**src/rtl/output_unit_team1_if.sv**
```systemverilog
// ============================================================================
//  Module      : output_unit_team1_if
//  Description : Bus bundle between the basic-computer control/datapath and
//                the serial output unit.
//                  out_AC : AC[7:0] presented for capture
//                  OUT_C  : OUT instruction strobe (B[10] & p)
//                  OUTR   : output register contents
//                  FGO    : output flag, 1 = ready for a new byte
//                  tx     : serial line, idles high
//                  busy   : 1 whenever a frame is in progress
//                master = control/datapath side, slave = output unit side.
//  Revision    : 1.0 - initial release
// ============================================================================
`default_nettype none

interface output_unit_team1_if;
    logic [7:0] out_AC;
    logic       OUT_C;
    logic [7:0] OUTR;
    logic       FGO;
    logic       tx;
    logic       busy;

    modport master (
        output out_AC,
        output OUT_C,
        input  OUTR,
        input  FGO,
        input  tx,
        input  busy
    );

    modport slave (
        input  out_AC,
        input  OUT_C,
        output OUTR,
        output FGO,
        output tx,
        output busy
    );
endinterface

`default_nettype wire

```
**src/rtl/output_unit_team1.sv**
```systemverilog
// ============================================================================
//  Module      : output_unit_team1
//  Description : Output-side counterpart of the INPR/FGI input path. An OUT
//                strobe seen while FGO = 1 captures AC[7:0] into OUTR, clears
//                FGO and transmits OUTR as an 8N1 frame (start, 8 data bits
//                LSB first, stop). FGO is set again when the stop bit ends.
//  Parameters  : CLKS_PER_BIT - clk cycles per serial bit (1..65535)
//  Ports       : clk  - system clock, rising edge
//                rst  - asynchronous active-high reset
//                bus  - output_unit_team1_if.slave (out_AC, OUT_C in;
//                       OUTR, FGO, tx, busy out, all registered)
//  Revision    : 1.0 - initial release
// ============================================================================
`default_nettype none

module output_unit_team1 #(
    parameter int CLKS_PER_BIT = 16
) (
    input  logic                  clk,
    input  logic                  rst,
    output_unit_team1_if.slave    bus
);

    // Baud counter holds 0..CLKS_PER_BIT-1; keep at least one bit so the
    // CLKS_PER_BIT = 1 case still has a legal vector.
    localparam int               BAUD_W   = (CLKS_PER_BIT > 1) ? $clog2(CLKS_PER_BIT) : 1;
    localparam logic [BAUD_W-1:0] BAUD_MAX = BAUD_W'(CLKS_PER_BIT - 1);

    typedef enum logic [1:0] {
        IDLE  = 2'd0,
        START = 2'd1,
        DATA  = 2'd2,
        STOP  = 2'd3
    } state_t;

    state_t             state,    next_state;
    logic [7:0]         outr,     next_outr;
    logic               fgo,      next_fgo;
    logic               tx,       next_tx;
    logic               busy,     next_busy;
    logic [BAUD_W-1:0]  baud_cnt, next_baud_cnt;
    logic [2:0]         bit_cnt,  next_bit_cnt;

    logic               bit_done;

    assign bit_done = (baud_cnt == BAUD_MAX);

    always_ff @(posedge clk or posedge rst) begin
        if (rst) begin
            state    <= IDLE;
            outr     <= 8'h00;
            fgo      <= 1'b1;
            tx       <= 1'b1;
            busy     <= 1'b0;
            baud_cnt <= '0;
            bit_cnt  <= 3'd0;
        end else begin
            state    <= next_state;
            outr     <= next_outr;
            fgo      <= next_fgo;
            tx       <= next_tx;
            busy     <= next_busy;
            baud_cnt <= next_baud_cnt;
            bit_cnt  <= next_bit_cnt;
        end
    end

    // tx is registered, so each transition loads the level of the bit that
    // starts at this edge rather than the one that is ending.
    always_comb begin
        next_state    = state;
        next_outr     = outr;
        next_fgo      = fgo;
        next_tx       = tx;
        next_busy     = busy;
        next_baud_cnt = baud_cnt;
        next_bit_cnt  = bit_cnt;

        case (state)
            IDLE: begin
                next_tx = 1'b1;
                // fgo is the registered flag, so a strobe on the edge that
                // sets it again is still rejected.
                if (bus.OUT_C && fgo) begin
                    next_outr     = bus.out_AC;
                    next_fgo      = 1'b0;
                    next_state    = START;
                    next_tx       = 1'b0;
                    next_busy     = 1'b1;
                    next_baud_cnt = '0;
                end
            end

            START: begin
                if (bit_done) begin
                    next_baud_cnt = '0;
                    next_state    = DATA;
                    next_bit_cnt  = 3'd0;
                    next_tx       = outr[0];
                end else begin
                    next_baud_cnt = baud_cnt + BAUD_W'(1);
                end
            end

            DATA: begin
                if (bit_done) begin
                    next_baud_cnt = '0;
                    if (bit_cnt == 3'd7) begin
                        // Bit counter saturates at 7; never a 9th data bit.
                        next_state = STOP;
                        next_tx    = 1'b1;
                    end else begin
                        next_bit_cnt = bit_cnt + 3'd1;
                        next_tx      = outr[bit_cnt + 3'd1];
                    end
                end else begin
                    next_baud_cnt = baud_cnt + BAUD_W'(1);
                end
            end

            STOP: begin
                next_tx = 1'b1;
                if (bit_done) begin
                    next_baud_cnt = '0;
                    next_bit_cnt  = 3'd0;
                    next_state    = IDLE;
                    next_fgo      = 1'b1;
                    next_busy     = 1'b0;
                end else begin
                    next_baud_cnt = baud_cnt + BAUD_W'(1);
                end
            end

            default: begin
                next_state = IDLE;
                next_tx    = 1'b1;
                next_fgo   = 1'b1;
                next_busy  = 1'b0;
            end
        endcase
    end

    assign bus.OUTR = outr;
    assign bus.FGO  = fgo;
    assign bus.tx   = tx;
    assign bus.busy = busy;

endmodule

`default_nettype wire
```
**src/flat_wrapper.sv**
```systemverilog
// flat-port wrapper written by rule: the top's interface ports become plain ports
module output_unit_team1_flat 
#(
    parameter int CLKS_PER_BIT = 16
)
  (clk, rst, bus_out_AC, bus_OUT_C, bus_OUTR, bus_FGO, bus_tx, bus_busy);
  output_unit_team1_if bus_i ();
  input  logic clk;
  input  logic rst;
  input wire logic [$bits(bus_i.out_AC)-1:0] bus_out_AC;
  input wire logic [$bits(bus_i.OUT_C)-1:0] bus_OUT_C;
  output wire logic [$bits(bus_i.OUTR)-1:0] bus_OUTR;
  output wire logic [$bits(bus_i.FGO)-1:0] bus_FGO;
  output wire logic [$bits(bus_i.tx)-1:0] bus_tx;
  output wire logic [$bits(bus_i.busy)-1:0] bus_busy;
  assign bus_i.out_AC = bus_out_AC;
  assign bus_i.OUT_C = bus_OUT_C;
  assign bus_OUTR = bus_i.OUTR;
  assign bus_FGO = bus_i.FGO;
  assign bus_tx = bus_i.tx;
  assign bus_busy = bus_i.busy;
  output_unit_team1 #(.CLKS_PER_BIT(CLKS_PER_BIT)) u_core (.clk(clk), .rst(rst), .bus(bus_i));
endmodule
```
**config.mk**
```make
export PLATFORM = asap7
export DESIGN_NAME = output_unit_team1_flat
export DESIGN_NICKNAME = d
export VERILOG_FILES = /design/src/rtl/output_unit_team1_if.sv /design/src/rtl/output_unit_team1.sv /design/src/flat_wrapper.sv
export SDC_FILE = /design/constraint.sdc
export NUM_CORES = 1
export LEC_CHECK = 0
export BUFFER_PORTS_ARGS = -buffer_cell BUFx2_ASAP7_75t_R
export CELL_PAD_IN_SITES_DETAIL_PLACEMENT = 0
export CELL_PAD_IN_SITES_GLOBAL_PLACEMENT = 1
export CORE_UTILIZATION = 48
export CORNER = BC
export DETAILED_ROUTE_END_ITERATION = 10
export PLACE_DENSITY = 0.9
export SLEW_MARGIN = 20
export SYNTH_ARGS = -nofsm -noshare
export SYNTH_HDL_FRONTEND = slang
export SYNTH_SLANG_ARGS = --single-unit
export TNS_END_PERCENT = 20
```
**constraint.sdc**
```tcl
# times in ps, capacitances in fF
create_clock -name clk -period 320 [get_ports clk]
set_input_delay 48 -clock clk [delete_from_list [all_inputs] [get_ports clk]]
set_output_delay 48 -clock clk [all_outputs]
set_load 1 [all_outputs]
```
==> qor.csv, run 1 <==
stage,metric,value,unit
worst_setup_path,reg2reg end,u_core.baud_cnt[3]$_DFFE_PP0P_,
clock_network,Clock Path Buffers,2,
worst_setup_path,WP data arrival,256,ps
placement,Buffers on Ports,21,
layout,Layout area overhead,19.5,%
power,Tot Pwr,0.149,mW
clock_network,Clock Tree Root,BUFx2,
timing,clk_skew,3.13,ps
layout,most frequent cells in the layout,"BUFx2 (24), INVx1 (20), DFFASRHQNx1 (20), TIEHIx1 (20), NAND2x1 (15)",
min_path,Hold Crit Class,primary input to async pin,
layout,"commonest non-fill, non-tap cell in the layout",BUFx2,
worst_setup_path,reg-to-reg setup timing slack,98,ps
route,first-pass detailed-route iteration total,3,
synthesis,Mapped Cells,122,
die,die width,7.94,um
synthesis,Main synth FF type,DFFASRHQNx1,
global_route,Global Route Usage Sum,6.21,%
worst_setup_path,worst r2r src,u_core.state[0]$_DFFE_PP0P_,
timing,"Min Clock Period, post-route",222,ps
synthesis,Synth Area per Inst,0.139,um^2
worst_setup_path,Critical Path End Type,flip-flop,
worst_setup_path,Setup Crit Path Kind,flip-flop to flip-flop,
placement,placed cell count,198,
synthesis,post-synthesis cell type count,27,
timing,Setup TNS,0,ps
clock_network,cts bufs inserted,3,
power,Pwr Density,7370,nW/um^2
die,Site Rows,21,
layout,# fillers,186,
route,DRC viols,0,
clock_network,Post-CTS Hold Buffers,0,
die,Die H,7.94,um
worst_setup_path,CP required,354,ps
clock_network,"Clk Latency, worst-skew pair",35,ps
clock_network,Sink Count,20,
synthesis,asr flop ratio synth,100,%
power,Leakage,10.9,nW
worst_setup_path,CP Max Fanout,19,
route,DRT Wirelength,287,um
power,Max VDD drop,3.98,mV
timing,Tightest Pin Transition,112,ps
clock_network,post-CTS setup buffers,0,
placement,placed inst area,19.9,um^2
synthesis,sequential area share after synthesis,44.8,%
global_route,largest net degree at the start of global routing,20,
synthesis,#FFs+latches synth,20,
layout,share of layout cells above drive strength 1,34.4,%
global_route,GR Overflow Total,0,
route,Initial DRC Count,23,
clock_network,CTS H-Tree Depth,1,
route,routed len/inst,1.42,um
timing,Fmax,4500,MHz
worst_setup_path,Startpoint Class,flip-flop,
timing,unrepaired setup endpoints after global routing,no,
layout,ANT cells,0,
die,Core ar.,33.4,um^2
layout,final core occ,60.7,%
clock_network,Worst-path clk slew,25,ps
global_route,first-pass GRT wire length,485,um
timing,Final period util,69.4,%
route,Detail Route Antenna Nets,0,
layout,final std cells w/o fill,202,
synthesis,Ys Warns,1,
placement,Final Wtd Congestion,0.489,
placement,Final HPWL DP,222,um
die,Top-Level Pins,22,
timing,slew margin rel.,65.0,%
flow_run,Max-Cap Viols,0,
outcome,status,finished clean,
route,via count,1156,
clock_network,TritonCTS clock tree,built,
die,initial cell density of the core,50.8,%
die,die area,63.1,um^2
route,DR vias/cell,5.72,
global_route,number of global-route vias before repair,1148,
layout,Final nets,172,
layout,post-route cell area,20.3,um^2
timing,final hold vios,0,
synthesis,Mapped Area,16.9,um^2
timing,final-report max-slew violation count,0,
timing,final setup violation count,0,
clock_network,cts repair resizes,0,
worst_setup_path,R2R depth,4,
-- cell usage after synthesis (2+ instances only) --
cell         number  area, um^2
NAND2x1          15        1.31
OA21x2           11        1.12
NOR2x1            3       0.262
BUFx4f            2       0.233
BUFx2             2       0.146
INVx1            20       0.875
AND2x2            5       0.437
OR2x2             3       0.262
AO21x1            7       0.612
BUFx6f            2       0.292
OR3x1             5       0.437
OAI21x1           2       0.233
OA211x2           5       0.583
OR4x1             5       0.510
DFFASRHQNx1      20        7.58
AOI21x1           4       0.467
-- area by class of cell --
type                            instances  area [um^2]  share of cell area (%)
Clock buffer                            4        0.394                    1.94
Tie cell                               20        0.875                    4.32
Multi-Input combinational cell         74         7.68                    37.9
Sequential cell                        20         7.58                    37.4
Inverter                               20        0.875                    4.32
Timing Repair Buffer                   22         1.62                    7.99
Tap cell                               42         1.22                    6.05
-- worst max-delay path: stages, from the launching register on --
cell and delay, ps:
DFFASRHQNx1 73, NAND2x1 15, OR3x1 63, OA211x2 50
AO21x1 17
-- sequential cells by signal, summed over array words and instances (netlist names) --
| register | flops |
|---|---|
| u_core.bit_cnt | 3 |
| u_core.state | 2 |
| u_core.bus.FGO | 1 |
| u_core.bus.busy | 1 |
| u_core.bus.OUTR | 8 |
| u_core.bus.tx | 1 |
| u_core.baud_cnt | 4 |
-- metal layers --
| layer | track usage, % | vias to the layer above | wire, um | share of wire [%] |
|---|---|---|---|---|
| M3 | 11.9 | 49 | 140 | 49 |
| M4 | 1.93 | 20 | 20 | 7.0 |
| M7 | 0 | - | 0 | 0 |
| M2 | 13.7 | 633 | 110 | 38 |
| M5 | 3.14 | 0 | 16 | 5.6 |
| M6 | 0 | 0 | 0 | 0 |
| M1 | - | 454 | - | - |
-- power by group --
group	internal, mW	switching, mW
Combinational	0.00850	0.00873
Clock	0.0268	0.0293
Sequential	0.0740	0.00204
Total	0.109	0.0401
-- cells by family after synthesis --
kind of cell	count (synthesis)	share of synthesized area [%]
buffers and inverters	27	9.64
DFF	20	44.8
AOI/OAI and AO/OA	33	22.1
and+or+nand+nor	39	21.3
xor gates and xnor gates	2	1.89
other	1	0.258
-- worst max path at each step --
stage	depth (start not counted)	end	startpoint	slack (ps)
floorplan	5	u_core.bus.tx$_DFFE_PP1P_	u_core.baud_cnt[2]$_DFFE_PP0P_	150
CTS	4	u_core.baud_cnt[3]$_DFFE_PP0P_	u_core.state[0]$_DFFE_PP0P_	99
global placement	4	u_core.baud_cnt[3]$_DFFE_PP0P_	u_core.state[0]$_DFFE_PP0P_	103
detailed placement	4	u_core.baud_cnt[3]$_DFFE_PP0P_	u_core.state[0]$_DFFE_PP0P_	101
global route	4	u_core.baud_cnt[3]$_DFFE_PP0P_	u_core.state[0]$_DFFE_PP0P_	92
finish	4	u_core.baud_cnt[3]$_DFFE_PP0P_	u_core.state[0]$_DFFE_PP0P_	98
-- through the flow --
stage	hold slack (ps)	setup slack (ps)
3_5_place_dp	47.7	101
3_3_place_gp	47.9	103
4_1_cts	22.6	98.5
2_1_floorplan	44.5	150
5_1_grt	22.3	91.5
6_report	21.7	97.8
Note: power is estimated with default switching activity, not from simulation.
==> run 2: changes to the inputs <==
--- a/config.mk
+++ b/config.mk
@@ -8,10 +8,10 @@
 export BUFFER_PORTS_ARGS = -buffer_cell BUFx2_ASAP7_75t_R
 export CELL_PAD_IN_SITES_DETAIL_PLACEMENT = 0
 export CELL_PAD_IN_SITES_GLOBAL_PLACEMENT = 1
-export CORE_UTILIZATION = 48
+export CORE_UTILIZATION = 40
 export CORNER = BC
 export DETAILED_ROUTE_END_ITERATION = 10
-export PLACE_DENSITY = 0.9
+export PLACE_DENSITY = 0.8
 export SLEW_MARGIN = 20
 export SYNTH_ARGS = -nofsm -noshare
 export SYNTH_HDL_FRONTEND = slang
==> constraint.sdc (replaced) <==
# times in ps, capacitances in fF
create_clock -name clk -period 204 [get_ports clk]
set_input_delay 30.6 -clock clk [delete_from_list [all_inputs] [get_ports clk]]
set_output_delay 30.6 -clock clk [all_outputs]
set_load 1 [all_outputs]
==> run 2 against run 1 <==
- combinational power grew 58%
- maximum frequency grew 20%
- setup slack lost 78 ps
- critical path type unchanged
- critical path depth is the same
- die area grew 15%
- flip-flop and latch count is the same
- total power grew 45%
- core utilization shrank 9.4 points
- sequential power grew 57%
- sequential share of layout area shrank 0.66 points
- register-to-register slack lost 78 ps
- routed wire length shrank 2.1%
==> qor.csv, run 2 (synthesis gave the netlist of run 1 again) <==
stage,metric,value,unit
global_route,first-pass GRT wire length,469,um
route,first-pass detailed-route iteration total,4,
die,Die H,8.51,um
timing,Final period util,90.4,%
clock_network,cts bufs inserted,3,
timing,final hold vios,0,
placement,DP Worst Slack,23.3,ps
global_route,GR Overflow Total,0,
placement,Buffers on Ports,21,
power,Switching Fraction,29.7,%
power,internal power,0.152,mW
power,Clock power frac,32.4,%
layout,share of layout cells above drive strength 1,36.0,%
power,Max VDD drop,3.11,mV
worst_setup_path,Setup Crit Path Kind,flip-flop to flip-flop,
worst_setup_path,CP required,228,ps
worst_setup_path,Critical Path End Type,flip-flop,
power,Leakage,11.3,nW
placement,Final HPWL DP,231,um
worst_setup_path,WP data arrival,209,ps
power,Tot Pwr,0.217,mW
worst_setup_path,Startpoint Class,flip-flop,
min_path,Hold Crit Class,primary input to flip-flop,
power,Pwr Density,10500,nW/um^2
clock_network,post-CTS setup buffers,0,
route,M2 wire length,108,um
timing,final setup violation count,0,
global_route,Global Route Usage Sum,5.30,%
timing,Setup TNS,0,ps
route,DRT Wirelength,281,um
layout,most frequent cells in the layout,"BUFx2 (24), INVx1 (20), DFFASRHQNx1 (20), TIEHIx1 (20), NAND2x1 (15)",
timing,clk_skew,3.28,ps
global_route,largest net degree at the start of global routing,17,
route,Initial DRC Count,32,
route,wire length on M3,136,um
layout,ANT cells,0,
worst_setup_path,CP Max Fanout,7,
die,Site Rows,23,
global_route,number of global-route vias before repair,1108,
die,die area,72.4,um^2
die,Top-Level Pins,22,
power,Switching Power,0.0643,mW
layout,"commonest non-fill, non-tap cell in the layout",BUFx2,
die,die width,8.51,um
clock_network,Clock Tree Root,BUFx2,
timing,"Min Clock Period, post-route",184,ps
timing,"Worst Setup Slack, final",19.5,ps
route,via count,1134,
layout,max reg flops,8,
layout,# fillers,229,
timing,Fmax,5420,MHz
clock_network,Worst-path clk slew,27,ps
power,combinational power share,12.5,%
timing,Tightest Pin Transition,99.9,ps
route,DRC viols,0,
placement,Final Wtd Congestion,0.466,
clock_network,CTS H-Tree Depth,1,
clock_network,cts repair resizes,0,
outcome,status,finished clean,
timing,final-report max-slew violation count,0,
clock_network,Clock Path Buffers,2,
route,Detail Route Antenna Nets,0,
clock_network,TritonCTS clock tree,built,
layout,Layout area overhead,21.7,%
power,Seq pwr share,55.0,%
timing,slew margin rel.,68.8,%
flow_run,Max-Cap Viols,0,
route,wire length on M4,17,um
clock_network,Post-CTS Hold Buffers,0,
layout,Final nets,176,
die,initial cell density of the core,42.1,%
timing,unrepaired setup endpoints after global routing,no,
die,Core ar.,40.2,um^2
route,DR vias/cell,5.40,
clock_network,"Clk Latency, worst-skew pair",35,ps
route,routed len/inst,1.34,um
clock_network,Sink Count,20,
[run 2: cell types whose count changed in the layout (fill, tap and decap cells not counted)]
cell | before | now
BUFx3 | 1 | 5
BUFx8 | 1 | 0
INVx3 | 0 | 1
[run 2: final timing paths]
kind	startpoint	end	slack, ps	cells past startpoint
setup / recovery	u_core.baud_cnt[2]$_DFFE_PP0P_	u_core.state[0]$_DFFE_PP0P_	20	4
hold / removal	bus_out_AC[0]	u_core.bus.OUTR[0]$_DFFE_PP0P_	7	2
setup reg to reg	u_core.baud_cnt[2]$_DFFE_PP0P_	u_core.state[0]$_DFFE_PP0P_	20	4
hold reg to reg	u_core.bus.busy$_DFFE_PP0P_	u_core.bus.busy$_DFFE_PP0P_	48	2
max in group asynchronous	rst	u_core.bus.OUTR[6]$_DFFE_PP0P_	137	3
min in group asynchronous	rst	u_core.bus.OUTR[4]$_DFFE_PP0P_	14	2
[run 2: final cells by class]
cell class / instances / area (um^2) / share of cell area (%)
clock buffer: 3 / 0.219 / 1.06
clock inverter: 1 / 0.0729 / 0.354
inverter: 20 / 0.875 / 4.24
multi-input combinational: 74 / 7.68 / 37.3
sequential: 20 / 7.58 / 36.8
tap: 46 / 1.34 / 6.51
tie: 20 / 0.875 / 4.24
timing repair buffer: 26 / 1.97 / 9.55
[run 2: worst max-delay path, cell delays in order, from the launching register on]
cell and delay, ps:
DFFASRHQNx1 60, OR4x1 50, OR2x4 33, AO22x1 20, AOI21x1 9
[run 2: per-stage QoR]
step	instances	hold slack (ps)	area [um^2]	utilization, %
after global placement	206	47.0	20.3	50.5
after CTS	210	6.35	20.6	51.2
after global routing	210	5.84	20.6	51.2
after floorplan	141	35.5	17.8	-
final	210	7.26	20.6	51.2
after detailed placement	206	47.1	20.3	50.5
[run 2: power by group through the flow]
| stage | Sequential [mW] | Clock [mW] | Combinational [mW] |
|---|---|---|---|
| after global placement | 0.123 | 0 | 0.0270 |
| after detailed placement | 0.123 | 0 | 0.0273 |
| after global routing | 0.120 | 0.0758 | 0.0290 |
| after floorplan | 0.122 | 0 | 0.0170 |
| final | 0.119 | 0.0702 | 0.0272 |
| after CTS | 0.119 | 0.0720 | 0.0274 |
[run 2: layer usage]
metal / share of wire, % / global-route usage, %
M2: 38 / 11.3
M3: 48 / 10.4
M4: 6.0 / 1.31
M5: 6.4 / 3.06
M6: 0 / 0
M7: 0 / 0
==> run 3: changes to the inputs <==
--- a/config.mk
+++ b/config.mk
@@ -11,7 +11,7 @@
 export CORE_UTILIZATION = 40
 export CORNER = BC
 export DETAILED_ROUTE_END_ITERATION = 10
-export PLACE_DENSITY = 0.8
+export PLACE_DENSITY = 0.84
 export SLEW_MARGIN = 20
 export SYNTH_ARGS = -nofsm -noshare
 export SYNTH_HDL_FRONTEND = slang
==> run 3 against run 2 <==
- register-to-register slack gained 2 ps
- global-route usage about the same
- setup slack better by 2.1 ps
- cell count is 0.48% lower
- clock-buffer cell count is 1 higher
- maximum frequency grew 1.1%
- die area stayed put
- sequential share of layout area is 0.13 points lower
- flip-flop and latch count unchanged
- critical path depth did not move
- hold slack lost 0.26 ps
- largest cell class unchanged
- largest power group unchanged
==> qor.csv, run 3 (synthesis gave the netlist of run 1 again) <==
stage,metric,value,unit
route,routed len/inst,1.34,um
layout,max reg flops,8,
timing,Tightest Pin Transition,76.4,ps
timing,slew margin rel.,76.1,%
worst_setup_path,Startpoint Class,flip-flop,
timing,Final period util,89.4,%
layout,Layout area overhead,22.1,%
clock_network,cts bufs inserted,3,
clock_network,Worst-path clk slew,26,ps
global_route,GR Overflow Total,0,
timing,unrepaired setup endpoints after global routing,no,
global_route,first-pass GRT wire length,469,um
route,wire length on M3,132,um
power,Pwr Density,11400,nW/um^2
route,DRC viols,0,
worst_setup_path,crit path buf inv count,0,
clock_network,post-CTS setup buffers,0,
timing,final hold vios,0,
power,Tot Pwr,0.235,mW
global_route,layer with the highest usage,M2,
global_route,Global Route Usage Sum,5.32,%
layout,"commonest non-fill, non-tap cell in the layout",BUFx2,
power,Max VDD drop,3.08,mV
placement,placed cell count,205,
worst_setup_path,cells along the critical path,OR4x1 -> OR2x4 -> AO22x1 -> AOI21x1,
outcome,status,finished clean,
global_route,routing usage on M2,12.0,%
die,Top-Level Pins,22,
clock_network,cts repair resizes,0,
clock_network,CTS H-Tree Depth,1,
worst_setup_path,critical path's top delay family,simple AND/OR/NAND/NOR gates,
route,DRT Wirelength,281,um
global_route,GRT M4 Usage,1.43,%
layout,most frequent cells in the layout,"BUFx2 (24), INVx1 (20), DFFASRHQNx1 (20), TIEHIx1 (20), NAND2x1 (15)",
placement,Final HPWL DP,223,um
die,initial cell density of the core,42.1,%
worst_setup_path,crit path from,u_core.baud_cnt[2]$_DFFE_PP0P_,
timing,"Min Clock Period, post-route",182,ps
layout,multi-input logic area,7.68,um^2
die,Die H,8.51,um
layout,ANT cells,0,
worst_setup_path,CP max stage delay,59,ps
layout,Final nets,175,
timing,clk_skew,2.70,ps
timing,final setup violation count,0,
global_route,largest net degree at the start of global routing,17,
route,wire length on M4,22,um
min_path,Hold Crit Class,primary input to async pin,
layout,final std cells w/o fill,209,
placement,DP Worst Slack,24.4,ps
clock_network,TritonCTS clock tree,built,
clock_network,Clock Path Buffers,2,
die,Site Rows,23,
clock_network,Clock Tree Root,BUFx2,
timing,Setup TNS,0,ps
timing,final-report max-slew violation count,0,
route,DR vias/cell,5.60,
die,die width,8.51,um
worst_setup_path,Crit-path slowest cell,DFFASRHQNx1,
placement,Final Wtd Congestion,0.465,
timing,"Worst Setup Slack, final",21.6,ps
power,Leakage,11.5,nW
worst_setup_path,CP Max Fanout,7,
route,first-pass detailed-route iteration total,2,
clock_network,"Clk Latency, worst-skew pair",35,ps
layout,share of layout cells above drive strength 1,35.6,%
timing,Fmax,5480,MHz
clock_network,Post-CTS Hold Buffers,0,
route,Detail Route Antenna Nets,0,
die,die area,72.4,um^2
worst_setup_path,worst r2r src,u_core.baud_cnt[2]$_DFFE_PP0P_,
route,Initial DRC Count,32,
die,Core ar.,40.2,um^2
layout,# fillers,218,
worst_setup_path,WP data arrival,206,ps
worst_setup_path,Critical Path End Type,flip-flop,
placement,Buffers on Ports,21,
clock_network,Sink Count,20,
worst_setup_path,Setup Crit Path Kind,flip-flop to flip-flop,
flow_run,Max-Cap Viols,0,
placement,placed inst area,20.3,um^2
route,via count,1170,
global_route,number of global-route vias before repair,1098,
layout,register area,7.58,um^2
route,M2 wire length,106,um
layout,post-route cell area,20.7,um^2
global_route,M3 global-route usage,9.48,%
worst_setup_path,CP required,228,ps
run 3: cell count changes in the layout (fill, tap and decap cells not counted), sizes merged:
cell	previous run	this run
INV	21	20
run 3: report_power, final:
part           switching (mW)  internal, mW
sequential            0.00312         0.116
clock                  0.0467        0.0420
combinational          0.0138        0.0134
run 3: worst paths after layout:
| kind | endpoint | slack, ps | cells past startpoint |
|---|---|---|---|
| max | u_core.state[0]$_DFFE_PP0P_ | 22 | 4 |
| min | u_core.bus.OUTR[3]$_DFFE_PP0P_ | 7 | 2 |
| max reg2reg | u_core.state[0]$_DFFE_PP0P_ | 22 | 4 |
| min reg2reg | u_core.bus.busy$_DFFE_PP0P_ | 47 | 2 |
| max in group asynchronous | u_core.state[0]$_DFFE_PP0P_ | 145 | 3 |
| min in group clk | u_core.bus.OUTR[5]$_DFFE_PP0P_ | 7 | 2 |
run 3: through the flow:
step | hold WS (ps) | utilization (%)
2_1_floorplan | 35.5 | -
3_3_place_gp | 46.2 | 50.4
3_5_place_dp | 47.0 | 50.4
4_1_cts | 6.52 | 51.4
5_1_grt | 4.67 | 51.4
6_report | 7.01 | 51.4
run 3: layout make-up:
cell class / count / share of cell area (%)
Clock buffer: 4 / 1.90
Inverter: 20 / 4.23
Multi-Input combinational cell: 74 / 37.1
Sequential cell: 20 / 36.6
Tap cell: 46 / 6.48
Tie cell: 20 / 4.23
Timing Repair Buffer: 25 / 9.37
run 3: routing by layer:
| metal | part of all wire, % | vias up |
|---|---|---|
| M1 | - | 460 |
| M2 | 38 | 628 |
| M3 | 47 | 62 |
| M4 | 7.8 | 20 |
| M5 | 7.1 | 0 |
| M6 | 0 | 0 |
| M7 | 0 | - |
